<file path="src/rtl/score_pkg.sv">
// Shared definitions for the BCD score display.
//   SEG_BLANK  : all segments off (active-low segment bus)
//   SEG_TABLE  : BCD digit 0-9 -> active-low segment pattern, bit 0 = segment a
//   MAX_DIGITS : largest supported score width in BCD digits
//   seg_of()   : table lookup; codes above 9 decode to blank
package score_pkg;

  localparam int MAX_DIGITS = 6;

  localparam logic [6:0] SEG_BLANK = 7'b1111111;

  // Index 0 is the rightmost entry.
  localparam logic [9:0][6:0] SEG_TABLE = {
    7'b0010000,  // 9
    7'b0000000,  // 8
    7'b1111000,  // 7
    7'b0000010,  // 6
    7'b0010010,  // 5
    7'b0011001,  // 4
    7'b0110000,  // 3
    7'b0100100,  // 2
    7'b1111001,  // 1
    7'b1000000   // 0
  };

  function automatic logic [6:0] seg_of(input logic [3:0] d);
    if (d <= 4'd9) begin
      return SEG_TABLE[d];
    end
    return SEG_BLANK;
  endfunction

endpackage

</file>
<file path="src/rtl/bcd_digit.sv">
// One decimal digit of the score counter.
//   clk       : clock
//   rst_n     : synchronous active-low reset (digit -> 0)
//   clr       : synchronous clear (digit -> 0), below reset in priority
//   inc       : increment request for the whole score
//   carry_in  : all lower digits are 9 (tied high for the least-significant digit)
//   carry_out : this digit and all lower digits are 9
//   digit_q   : current digit value
//   digit_d   : value the digit takes at the next edge (if not in reset)
module bcd_digit (
  input  logic       clk,
  input  logic       rst_n,
  input  logic       clr,
  input  logic       inc,
  input  logic       carry_in,
  output logic       carry_out,
  output logic [3:0] digit_q,
  output logic [3:0] digit_d
);

  assign carry_out = carry_in && (digit_q == 4'd9);

  always_comb begin
    digit_d = digit_q;
    if (clr) begin
      digit_d = 4'd0;
    end else if (inc && carry_in) begin
      digit_d = (digit_q == 4'd9) ? 4'd0 : digit_q + 4'd1;
    end
  end

  always_ff @(posedge clk) begin
    if (!rst_n) begin
      digit_q <= 4'd0;
    end else begin
      digit_q <= digit_d;
    end
  end

endmodule

</file>
<file path="src/rtl/score_bcd_display.sv">
// Saturating BCD score counter with high-score tracking and a registered,
// leading-zero-blanked seven-segment display.
//   CLK_50M     : clock
//   RSTn        : synchronous active-low reset
//   add_cube    : add-point level; each rising edge adds one point
//   clear_score : zero the current score (high score kept)
//   show_hi     : display high score (1) or current score (0)
//   hex         : active-low segments, digit i at [7i+6:7i]
//   score_bcd   : current score, packed BCD
//   hi_bcd      : high score, packed BCD
//   saturated   : score is all nines
module score_bcd_display
  import score_pkg::*;
#(
  parameter int DIGITS   = 2,
  parameter int BLANK_LZ = 1
) (
  input  logic                  CLK_50M,
  input  logic                  RSTn,
  input  logic                  add_cube,
  input  logic                  clear_score,
  input  logic                  show_hi,
  output logic [7*DIGITS-1:0]   hex,
  output logic [4*DIGITS-1:0]   score_bcd,
  output logic [4*DIGITS-1:0]   hi_bcd,
  output logic                  saturated
);

  logic                  add_prev_q;
  logic                  rise;
  logic                  inc;
  logic                  score_max;
  logic [4*DIGITS-1:0]   score_q;
  logic [4*DIGITS-1:0]   score_d;
  logic [4*DIGITS-1:0]   all_nines;
  logic [4*DIGITS-1:0]   hi_q;
  logic                  score_gt_hi;
  logic                  saturated_q;
  logic [4*DIGITS-1:0]   disp_sel;
  logic [7*DIGITS-1:0]   hex_q;
  logic [7*DIGITS-1:0]   hex_d;
  logic [7*DIGITS-1:0]   hex_rst;

  assign rise = add_cube && !add_prev_q;
  // A rise while at all-nines is dropped rather than wrapping the counter.
  assign inc  = rise && !score_max;

  genvar gi;
  generate
    for (gi = 0; gi < DIGITS; gi++) begin : g_digit
      logic cin;
      logic cout;
      if (gi == 0) begin : g_lsd
        assign cin = 1'b1;
      end else begin : g_upper
        assign cin = g_digit[gi-1].cout;
      end

      bcd_digit u_digit (
        .clk       (CLK_50M),
        .rst_n     (RSTn),
        .clr       (clear_score),
        .inc       (inc),
        .carry_in  (cin),
        .carry_out (cout),
        .digit_q   (score_q[4*gi +: 4]),
        .digit_d   (score_d[4*gi +: 4])
      );

      assign all_nines[4*gi +: 4] = 4'd9;
      assign hex_rst[7*gi +: 7]   = (gi == 0 || BLANK_LZ == 0) ? seg_of(4'd0) : SEG_BLANK;
    end
  endgenerate

  // Carry out of the top digit is set exactly when every digit is 9.
  assign score_max = g_digit[DIGITS-1].cout;

  // Magnitude compare, most-significant digit first: the first differing
  // digit decides.
  always_comb begin
    logic decided;
    score_gt_hi = 1'b0;
    decided     = 1'b0;
    for (int i = DIGITS - 1; i >= 0; i--) begin
      if (!decided && (score_q[4*i +: 4] != hi_q[4*i +: 4])) begin
        decided     = 1'b1;
        score_gt_hi = score_q[4*i +: 4] > hi_q[4*i +: 4];
      end
    end
  end

  assign disp_sel = show_hi ? hi_q : score_q;

  // Walk from the top digit down; a digit is blanked while it and every
  // digit above it are zero. Digit 0 always shows.
  always_comb begin
    logic       all_zero;
    logic [3:0] d;
    hex_d    = '0;
    all_zero = 1'b1;
    d        = 4'd0;
    for (int i = DIGITS - 1; i >= 0; i--) begin
      d        = disp_sel[4*i +: 4];
      all_zero = all_zero && (d == 4'd0);
      if ((BLANK_LZ != 0) && (i > 0) && all_zero) begin
        hex_d[7*i +: 7] = SEG_BLANK;
      end else begin
        hex_d[7*i +: 7] = seg_of(d);
      end
    end
  end

  always_ff @(posedge CLK_50M) begin
    if (!RSTn) begin
      add_prev_q  <= 1'b1;  // a level held high across reset release is not a rise
      hi_q        <= '0;
      saturated_q <= 1'b0;
      hex_q       <= hex_rst;
    end else begin
      add_prev_q  <= add_cube;
      if (score_gt_hi) begin
        hi_q <= score_q;
      end
      // Compare the next score so the flag rises on the same edge as the score.
      saturated_q <= (score_d == all_nines);
      hex_q       <= hex_d;
    end
  end

  assign score_bcd = score_q;
  assign hi_bcd    = hi_q;
  assign saturated = saturated_q;
  assign hex       = hex_q;

endmodule

</file>
<file path="config.mk">
export PLATFORM = asap7
export DESIGN_NAME = score_bcd_display
export DESIGN_NICKNAME = d
export VERILOG_FILES = /design/src/rtl/score_pkg.sv /design/src/rtl/bcd_digit.sv /design/src/rtl/score_bcd_display.sv
export SDC_FILE = /design/constraint.sdc
export NUM_CORES = 1
export LEC_CHECK = 0
export BUFFER_PORTS_ARGS = -buffer_cell BUFx4_ASAP7_75t_R
export CORE_MARGIN = 1
export CORE_UTILIZATION = 40
export CORNER = BC
export DETAILED_ROUTE_END_ITERATION = 8
export HOLD_SLACK_MARGIN = 10.0
export SYNTH_ARGS = -nofsm -noshare
export SYNTH_HDL_FRONTEND = slang
export SYNTH_HIERARCHICAL = 1
export SYNTH_MINIMUM_KEEP_SIZE = 0
export SYNTH_SLANG_ARGS = --single-unit
</file>
<file path="constraint.sdc">
# times in ps, capacitances in fF
create_clock -name CLK_50M -period 340 [get_ports CLK_50M]
set_input_delay 85 -clock CLK_50M [delete_from_list [all_inputs] [get_ports CLK_50M]]
set_output_delay 85 -clock CLK_50M [all_outputs]
set_load 10 [all_outputs]
</file>
==> flow_summary.json, run 1 <==
{
  "status": "complete, no violations",
  "synth_compound_area_share_pct": 27.37,
  "initial_utilization_pct": 41.36,
  "synth-seq-cells": 32,
  "period_share_pct": 89.60,
  "ctsHoldBuffers": 0,
  "setup_violations": 0,
  "hpwlAfterDp_um": 361.7,
  "clock-sinks": 32,
  "n_antenna_cell": 0,
  "p_leak_uw": 0.02120,
  "crit_arrival_ps": 335,
  "portBuffers": 35,
  "final.setup.tns_ps": 0,
  "yosys_most_used_dff": "DFFHQNx1",
  "drtIter0Drc": 32,
  "routed_wl_um": 478,
  "place_ws_ps": 34.10,
  "vias": 1960,
  "synth_comb_area_leader": "compound AO/OA/AOI/OAI gates",
  "post_drt_wl_per_cell_um": 1.484,
  "cts_setup_buffers": 0,
  "async_reset_ff_share_pct": 0,
  "fill_cells": 367,
  "crit_top_cell": "AND5x1",
  "vdd.ir_drop.worst_v": 0.002777,
  "required_ps": 370,
  "worst_slack_ps": 35.34,
  "worst_slew_pin_slew_ps": 57.89,
  "die_y_um": 10.35,
  "die_width_um": 10.35,
  "worstSetupPathType": "reg2reg",
  "drt-vias-per-instance": 6.087,
  "yosys.area_share.simple_pct": 24.12,
  "crit_chain": "INVx2, AND5x1, AND5x1, INVx1, AND3x1, NAND2x2, OR3x1, XNOR2x2, NOR2x1, NOR2x1, AND5x1, AND4x1",
  "hold_viol_final": 0,
  "multi_input_area_um2": 15.79,
  "syn_area_per_cell_um2": 0.1222,
  "power.density_nw_per_um2": 17560,
  "coreArea_um2": 67.36,
  "m4_length_um": 29,
  "die_area_um2": 107.0,
  "cp.buffers_inverters": 2,
  "crit_family": "simple AND/OR/NAND/NOR gates",
  "m4_usage_pct": 2.194,
  "grt_pass1_vias": 1852,
  "synth_cell_types": 31,
  "drtAntennaViolNets": 0,
  "total_power_uw": 580.5,
  "cts_buffer_depth": 2,
  "critPathMaxStageDelay_ps": 55,
  "clock.fmax_ghz": 3.282,
  "synth_warnings": 34,
  "globalplace.congestion": 0.5337,
  "synthXorXnorAreaFrac_pct": 5.181,
  "cts_tree": "done",
  "hold_slack_ps": 65.51,
  "skew_ps": 3.616,
  "synth_cells": 228,
  "use_m2_pct": 11.61,
  "rsz0062_at_grt": "false",
  "grt_max_degree": 28,
  "hold_class": "in2reg",
  "max_slew_margin_pct": 81.91,
  "num_rows": 30,
  "slew_viol_final": 0,
  "clkSlewWorstSetupHoldPaths_ps": 23,
  "track_usage_pct": 5.742,
  "cts_buffers": 5,
  "m3_usage_pct": 11.96,
  "m2Wirelength_um": 187,
  "worst_path_max_delay_cell": "DFFHQNx1",
  "synth_area_um2": 27.86,
  "grt_pass1_wl_um": 804,
  "busiest_layer": "M3",
  "synth-seq-area-share_pct": 33.49,
  "drt_first_pass_iters": 2,
  "ctsResizeCount": 0,
  "clk_latency_ps": 37,
  "period_minus_slack_ps": 304.7,
  "syn_to_final_growth_pct": 18.63,
  "end_kind": "flip-flop",
  "htreeDepth": 2,
  "cap_violations": 0,
  "io-pin-count": 36,
  "startpoint_type": "flip-flop",
  "drc": 0,
  "wl_m3_um": 244,
  "nets": 266,
  "root_buffer": "BUFx2",
  "drive_gt1_share_pct": 41.22,
  "ff_latch_area_um2": 9.331,
  "cp_max_fo": 6,
  "synthAdderAreaFrac_pct": 0,
  "overflow": 0
}
registers in the layout (all words and copies together) (netlist names):
name	count
hex	14
g_digit.u_digit/digit_q	8
hi_bcd	8
add_prev_q	1
saturated	1
stage by stage:
step | utilization, % | cells | area, µm²
final | 49.07 | 322 | 33.05
after global placement | 48.14 | 314 | 32.43
after floorplan | - | 229 | 27.91
after global routing | 49.07 | 322 | 33.05
after detailed placement | 48.14 | 314 | 32.43
after CTS | 49.07 | 322 | 33.05
per-layer routing:
metal	up-vias	share of wire, %
M7	-	0
M6	0	0
M5	0	3.6
M4	20	6.1
M3	73	51
M2	1032	39
M1	835	-
final cells by class:
| cell class | count | share of cell area [%] |
|---|---|---|
| Tie cell | 2 | 0.2647 |
| Sequential cell | 32 | 28.23 |
| Multi-Input combinational cell | 145 | 47.77 |
| Inverter | 40 | 5.734 |
| Timing Repair Buffer | 35 | 10.81 |
| Tap cell | 60 | 5.293 |
| Clock buffer | 8 | 1.897 |
synth_stat cells (8+ instances only):
cell,n,area (µm²)
DFFHQNx1,32,9.331
INVx1,32,1.400
AO21x1,22,1.925
AND2x2,13,1.137
OA21x2,13,1.327
OA211x2,11,1.283
NAND2x1,10,0.8748
OR3x1,10,0.8748
BUFx2,9,0.6561
OAI21x1,9,1.050
XNOR2x2,9,1.443
NOR2x1,8,0.6998
power breakdown:
part | switching, µW | internal (µW) | total (µW)
Combinational | 166 | 133 | 300
Clock | 48.5 | 34.3 | 82.8
Sequential | 19.7 | 178 | 198
cells in the final DEF, fill, tap and decap left out, types with 7 or more instances in the layout:
cell type / count
DFFHQNx1: 32
AND2x2: 13
OA21x2: 13
XNOR2x2: 9
OR3x1: 10
OA211x2: 11
NAND2x1: 10
OAI21x1: 9
BUFx2: 7
AO21x1: 22
INVx1: 32
BUFx4: 35
NOR2x1: 8
path summary, 6_finish.rpt:
kind	slack [ps]	startpoint	depth (start not counted)	to
max	35	g_digit[0].u_digit/digit_q[0]	12	saturated
max reg2reg	35	g_digit[0].u_digit/digit_q[0]	12	saturated
min	66	clear_score	2	g_digit[1].u_digit/digit_q[3]
min reg2reg	67	g_digit[1].u_digit/digit_q[1]	2	g_digit[1].u_digit/digit_q[1]
logic make-up (layout without fill, tap and decap cells):
group,Yosys count,after routing
XOR/XNOR,9,9
buffers and inverters,50,83
AND/OR/NAND/NOR,68,68
other,1,2
flip-flops,32,32
AO/OA/AOI/OAI,68,68
Note: power is estimated with default switching activity, not from simulation.
==> run 2: changes to the inputs <==
--- a/config.mk
+++ b/config.mk
@@ -5,7 +5,9 @@
 export SDC_FILE = /design/constraint.sdc
 export NUM_CORES = 1
 export LEC_CHECK = 0
+export ABC_AREA = 0
 export BUFFER_PORTS_ARGS = -buffer_cell BUFx4_ASAP7_75t_R
+export CORE_ASPECT_RATIO = 0.8
 export CORE_MARGIN = 1
 export CORE_UTILIZATION = 40
 export CORNER = BC
==> flow_summary.json, run 2 (same netlist as run 1, synthesis figures left out) <==
{
  "ctsResizeCount": 0,
  "cts_tree": "done",
  "drive_gt1_share_pct": 41.22,
  "portBuffers": 35,
  "cp_max_fo": 6,
  "syn_to_final_growth_pct": 18.00,
  "ctsHoldBuffers": 0,
  "nets": 266,
  "num_rows": 27,
  "clock.fmax_ghz": 3.253,
  "drtIter0Drc": 17,
  "worstReg2RegStart": "g_digit[0].u_digit/digit_q[0]",
  "grt_pass1_vias": 1872,
  "cts_buffers": 5,
  "initial_utilization_pct": 41.15,
  "m3_usage_pct": 10.86,
  "vias": 1988,
  "vdd.ir_drop.worst_v": 0.003462,
  "coreArea_um2": 67.71,
  "postLayoutCoreUtil_pct": 48.56,
  "worst_slack_ps": 32.57,
  "grt_pass1_wl_um": 824,
  "power.density_nw_per_um2": 17680,
  "drc": 0,
  "wl_m3_um": 227,
  "track_usage_pct": 6.013,
  "n_antenna_cell": 0,
  "skew_ps": 2.963,
  "clk_latency_ps": 37,
  "rsz0062_at_grt": "false",
  "htreeDepth": 2,
  "final_cell_mix": "35 x BUFx4, 32 x INVx1, 32 x DFFHQNx1",
  "required_ps": 370,
  "reg2regPathDepth": 12,
  "drtAntennaViolNets": 0,
  "hold_class": "in2reg",
  "status": "complete, no violations",
  "period_minus_slack_ps": 307.4,
  "place_ws_ps": 31.80,
  "worst_path_max_delay_cell": "DFFHQNx1",
  "critPathMaxStageDelay_ps": 55,
  "drt-vias-per-instance": 6.291,
  "layout_commonest_cell": "BUFx4",
  "crit_arrival_ps": 337,
  "setup_violations": 0,
  "clkSlewWorstSetupHoldPaths_ps": 22,
  "reg2reg_to": "saturated",
  "largest_register_ffs": 14,
  "worst_slew_pin_slew_ps": 59.32,
  "startpoint_type": "flip-flop",
  "m4_length_um": 39,
  "crit_top_cell": "AND5x1",
  "cts_buffer_depth": 2,
  "max_slew_margin_pct": 81.46,
  "globalplace.congestion": 0.5450,
  "busiest_layer": "M2",
  "rrSetupSlack_ps": 33,
  "hold_slack_ps": 66.49,
  "total_power_uw": 581.2,
  "crit_chain": "INVx2, AND5x1, AND5x1, INVx1, AND3x1, NAND2x2, OR3x1, XNOR2x2, NOR2x1, NOR2x1, AND5x1, AND4x1",
  "cp-endpoint": "saturated",
  "m4_usage_pct": 2.574,
  "crit_path_start": "g_digit[0].u_digit/digit_q[0]",
  "cap_violations": 0,
  "root_buffer": "BUFx2",
  "slew_viol_final": 0,
  "die_y_um": 9.465,
  "overflow": 0,
  "drt_first_pass_iters": 4,
  "final.setup.tns_ps": 0,
  "hold_viol_final": 0,
  "die_area_um2": 107.2,
  "io-pin-count": 36,
  "end_kind": "flip-flop",
  "routed_wl_um": 508,
  "m2Wirelength_um": 220,
  "post_drt_wl_per_cell_um": 1.608,
  "grt_max_degree": 28,
  "hpwlAfterDp_um": 378.3,
  "period_share_pct": 90.42,
  "use_m2_pct": 13.77,
  "cts_setup_buffers": 0,
  "clock-sinks": 32,
  "p_leak_uw": 0.02120,
  "die_width_um": 11.33,
  "worstSetupPathType": "reg2reg"
}
-- run 2: cell counts in the layout (fill, tap and decap cells not counted) --
Identical to the previous run, type by type.
-- run 2: through the flow --
stage          area [µm²]  cells
2_1_floorplan       27.91    229
6_report            32.88    316
3_5_place_dp        32.25    308
3_3_place_gp        32.25    308
4_1_cts             32.88    316
5_1_grt             32.88    316
-- run 2: how the worst min path moves through the flow --
stage	start	end	slack, ps	cells past startpoint
after floorplan	g_digit[0].u_digit/digit_q[1]	g_digit[0].u_digit/digit_q[1]	63	2
after detailed placement	g_digit[1].u_digit/digit_q[1]	g_digit[1].u_digit/digit_q[1]	66	2
after global placement	g_digit[0].u_digit/digit_q[1]	g_digit[0].u_digit/digit_q[1]	67	2
after CTS	clear_score	g_digit[1].u_digit/digit_q[3]	65	2
final	clear_score	g_digit[0].u_digit/digit_q[2]	66	2
after global routing	clear_score	g_digit[1].u_digit/digit_q[3]	66	2
-- run 2: metal layers --
layer	up-vias	part of all wire, %
M7	-	0
M6	0	0
M5	0	3.9
M4	29	7.7
M3	91	45
M2	1033	43
M1	835	-
-- run 2: critical path: cells and delay by family, from the launching register on --
family / cells / cell delay [ps]
xor+xnor: 1 / 23
buf+inv: 2 / 24
simple gates: 9 / 195
flops: 1 / 55
-- run 2: area by class of cell --
cell class | instances | area [µm²]
clock buffer | 8 | 0.6269
fill | 349 | 34.83
inverter | 40 | 1.895
multi-input combinational | 145 | 15.79
sequential | 32 | 9.331
tap | 54 | 1.575
tie | 2 | 0.08748
timing repair buffer | 35 | 3.572
-- run 2: power breakdown --
part,switching [µW],internal [µW]
registers,19.6,178
logic,168,133
clock network,47.7,34.3
==> run 3: changes to the inputs <==
--- a/config.mk
+++ b/config.mk
@@ -5,7 +5,7 @@
 export SDC_FILE = /design/constraint.sdc
 export NUM_CORES = 1
 export LEC_CHECK = 0
-export ABC_AREA = 0
+export ABC_AREA = 1
 export BUFFER_PORTS_ARGS = -buffer_cell BUFx4_ASAP7_75t_R
 export CORE_ASPECT_RATIO = 0.8
 export CORE_MARGIN = 1
==> flow_summary.json, run 3 <==
{
  "status": "complete, no violations",
  "period_minus_slack_ps": 298.3,
  "initial_utilization_pct": 40.99,
  "num_rows": 28,
  "cts_tree": "done",
  "wl_m3_um": 208,
  "m4_length_um": 33,
  "clk_latency_ps": 37,
  "synth_warnings": 34,
  "hold_class": "reg2reg",
  "final_cell_mix": "48 x INVx1, 35 x BUFx4, 32 x NOR2x1, 32 x DFFHQNx1, 20 x NAND2x1",
  "startpoint_type": "flip-flop",
  "hpwlAfterDp_um": 362.8,
  "drtIter0Drc": 10,
  "die_y_um": 9.718,
  "placed_cell_area_um2": 34.51,
  "crit_arrival_ps": 329,
  "synth_top_area_share_pct": 31.33,
  "routed_wl_um": 451,
  "post_drt_wl_per_cell_um": 1.292,
  "cp_max_fo": 7,
  "vias": 1866,
  "worst_slew_pin_slew_ps": 85.49,
  "netlist_top_cells_count": "48 x INVx1, 32 x DFFHQNx1, 32 x NOR2x1, 20 x NAND2x1",
  "drc": 0,
  "worst_slack_ps": 41.73,
  "instances_no_fill": 349,
  "cts_buffers": 5,
  "clock.fmax_ghz": 3.353,
  "syn_to_final_growth_pct": 18.35,
  "m2Wirelength_um": 196,
  "overflow": 0,
  "cts_buffer_depth": 2,
  "power.density_nw_per_um2": 16720,
  "n_antenna_cell": 0,
  "postLayoutCoreUtil_pct": 48.52,
  "clkSlewWorstSetupHoldPaths_ps": 24,
  "place_ws_ps": 39.32,
  "portBuffers": 35,
  "setup_violations": 0,
  "clock-sinks": 32,
  "globalplace.congestion": 0.5051,
  "period_share_pct": 87.73,
  "synth-seq-cells": 32,
  "die_width_um": 11.65,
  "coreArea_um2": 72.67,
  "nets": 297,
  "max_slew_margin_pct": 73.28,
  "worstSetupPathType": "reg2reg",
  "layout_commonest_cell": "INVx1",
  "vdd.ir_drop.worst_v": 0.004567,
  "async_reset_ff_share_pct": 0,
  "reg2regPathDepth": 14,
  "largest_register_ffs": 14,
  "synth_area_um2": 29.79,
  "grt_pass1_vias": 1766,
  "synth_area_leaders": "DFFHQNx1 31%, NOR2x1 9.4%, INVx1 7.0%",
  "synth-seq-area-share_pct": 31.33,
  "ctsResizeCount": 0,
  "synthMostInstantiatedCell": "INVx1",
  "hold_depth": 2,
  "synth_cells": 252,
  "dp.cells": 341,
  "syn_area_per_cell_um2": 0.1182,
  "fin_area_um2": 35.25,
  "slew_viol_final": 0,
  "required_ps": 371,
  "drive_gt1_share_pct": 35.49,
  "yosys_most_used_dff": "DFFHQNx1",
  "cap_violations": 0,
  "drt_first_pass_iters": 2,
  "io-pin-count": 36,
  "die_area_um2": 113.2,
  "drt-vias-per-instance": 5.347,
  "final.setup.tns_ps": 0,
  "rsz0062_at_grt": "false",
  "synth_cell_types": 33,
  "grt_pass1_wl_um": 776,
  "hold_viol_final": 0,
  "synth_area_leader_cell": "DFFHQNx1",
  "htreeDepth": 2,
  "p_leak_uw": 0.02250,
  "cts_setup_buffers": 0,
  "drtAntennaViolNets": 0,
  "root_buffer": "BUFx2",
  "track_usage_pct": 5.205,
  "grt_max_degree": 17,
  "skew_ps": 2.813,
  "end_kind": "flip-flop",
  "ctsHoldBuffers": 0
}
run 3: cell types whose count changed after synthesis, sizes merged, moves of 4 or more:
cell   change
NOR2      +30
INV       +17
NAND2     +13
AO21      -11
AOI21     +11
OA211     -11
OR3        -9
OAI21      +7
AND2       +6
BUF        -6
OA21       -5
AO22       -4
XNOR2      -4
run 3: kinds of logic after synthesis:
logic type | after synthesis | share of synthesized area [%]
xor gates and xnor gates | 7 | 3.769
other | 1 | 0.1468
buffers and inverters | 61 | 11.11
adders and majority gates | 2 | 0.8811
and+or+nand+nor | 100 | 34.70
DFF | 32 | 31.33
AOI/OAI and AO/OA | 49 | 18.06
run 3: worst paths after layout:
| path | start | slack [ps] | endpoint |
|---|---|---|---|
| worst min-delay path | hi_bcd[1] | 55 | hi_bcd[1] |
| worst min register to register | hi_bcd[1] | 55 | hi_bcd[1] |
| worst max-delay path | g_digit[0].u_digit/digit_q[0] | 42 | saturated |
| worst max register to register | g_digit[0].u_digit/digit_q[0] | 42 | saturated |
run 3: area by class of cell:
type | count | area [µm²]
Timing Repair Buffer | 35 | 3.572
Inverter | 57 | 2.741
Tie cell | 3 | 0.1312
Sequential cell | 32 | 9.331
Multi-Input combinational cell | 158 | 17.10
Fill cell | 384 | 37.41
Clock buffer | 7 | 0.6707
Tap cell | 56 | 1.633
Clock inverter | 1 | 0.07290
run 3: routing by layer:
layer	vias up	GRT usage, %	part of all wire [%]
M1	842	-	-
M2	947	11.99	43
M3	55	9.383	46
M4	22	2.443	7.3
M5	0	1.670	2.9
M6	0	0	0
M7	-	0	0
run 3: metrics by stage:
step / power [µW] / hold slack, ps
2_1_floorplan: 456.0 / 51.90
6_report: 589.6 / 54.99
3_5_place_dp: 501.9 / 54.44
4_1_cts: 594.8 / 55.21
3_3_place_gp: 501.3 / 54.63
5_1_grt: 608.9 / 57.20
run 3: power by group:
group / total [µW] / leakage (µW) / internal [µW] / switching, µW
Clock: 96.3 / 0.000538 / 44.9 / 51.4
Combinational: 297 / 0.0170 / 121 / 176
Sequential: 196 / 0.00499 / 178 / 18.4
run 3: worst max-delay path, stage by stage, from the launching register on:
cell and delay, ps:
DFFHQNx1 55, INVx5 14, NAND2x2 11, NOR2x2 11
AND2x2 21, AND2x2 16, INVx1 5, AND3x1 35
NAND2x2 13, NOR2x2 15, XOR2x2 30, NOR2x1 9
INVx1 7, AND4x1 19, AND5x1 27
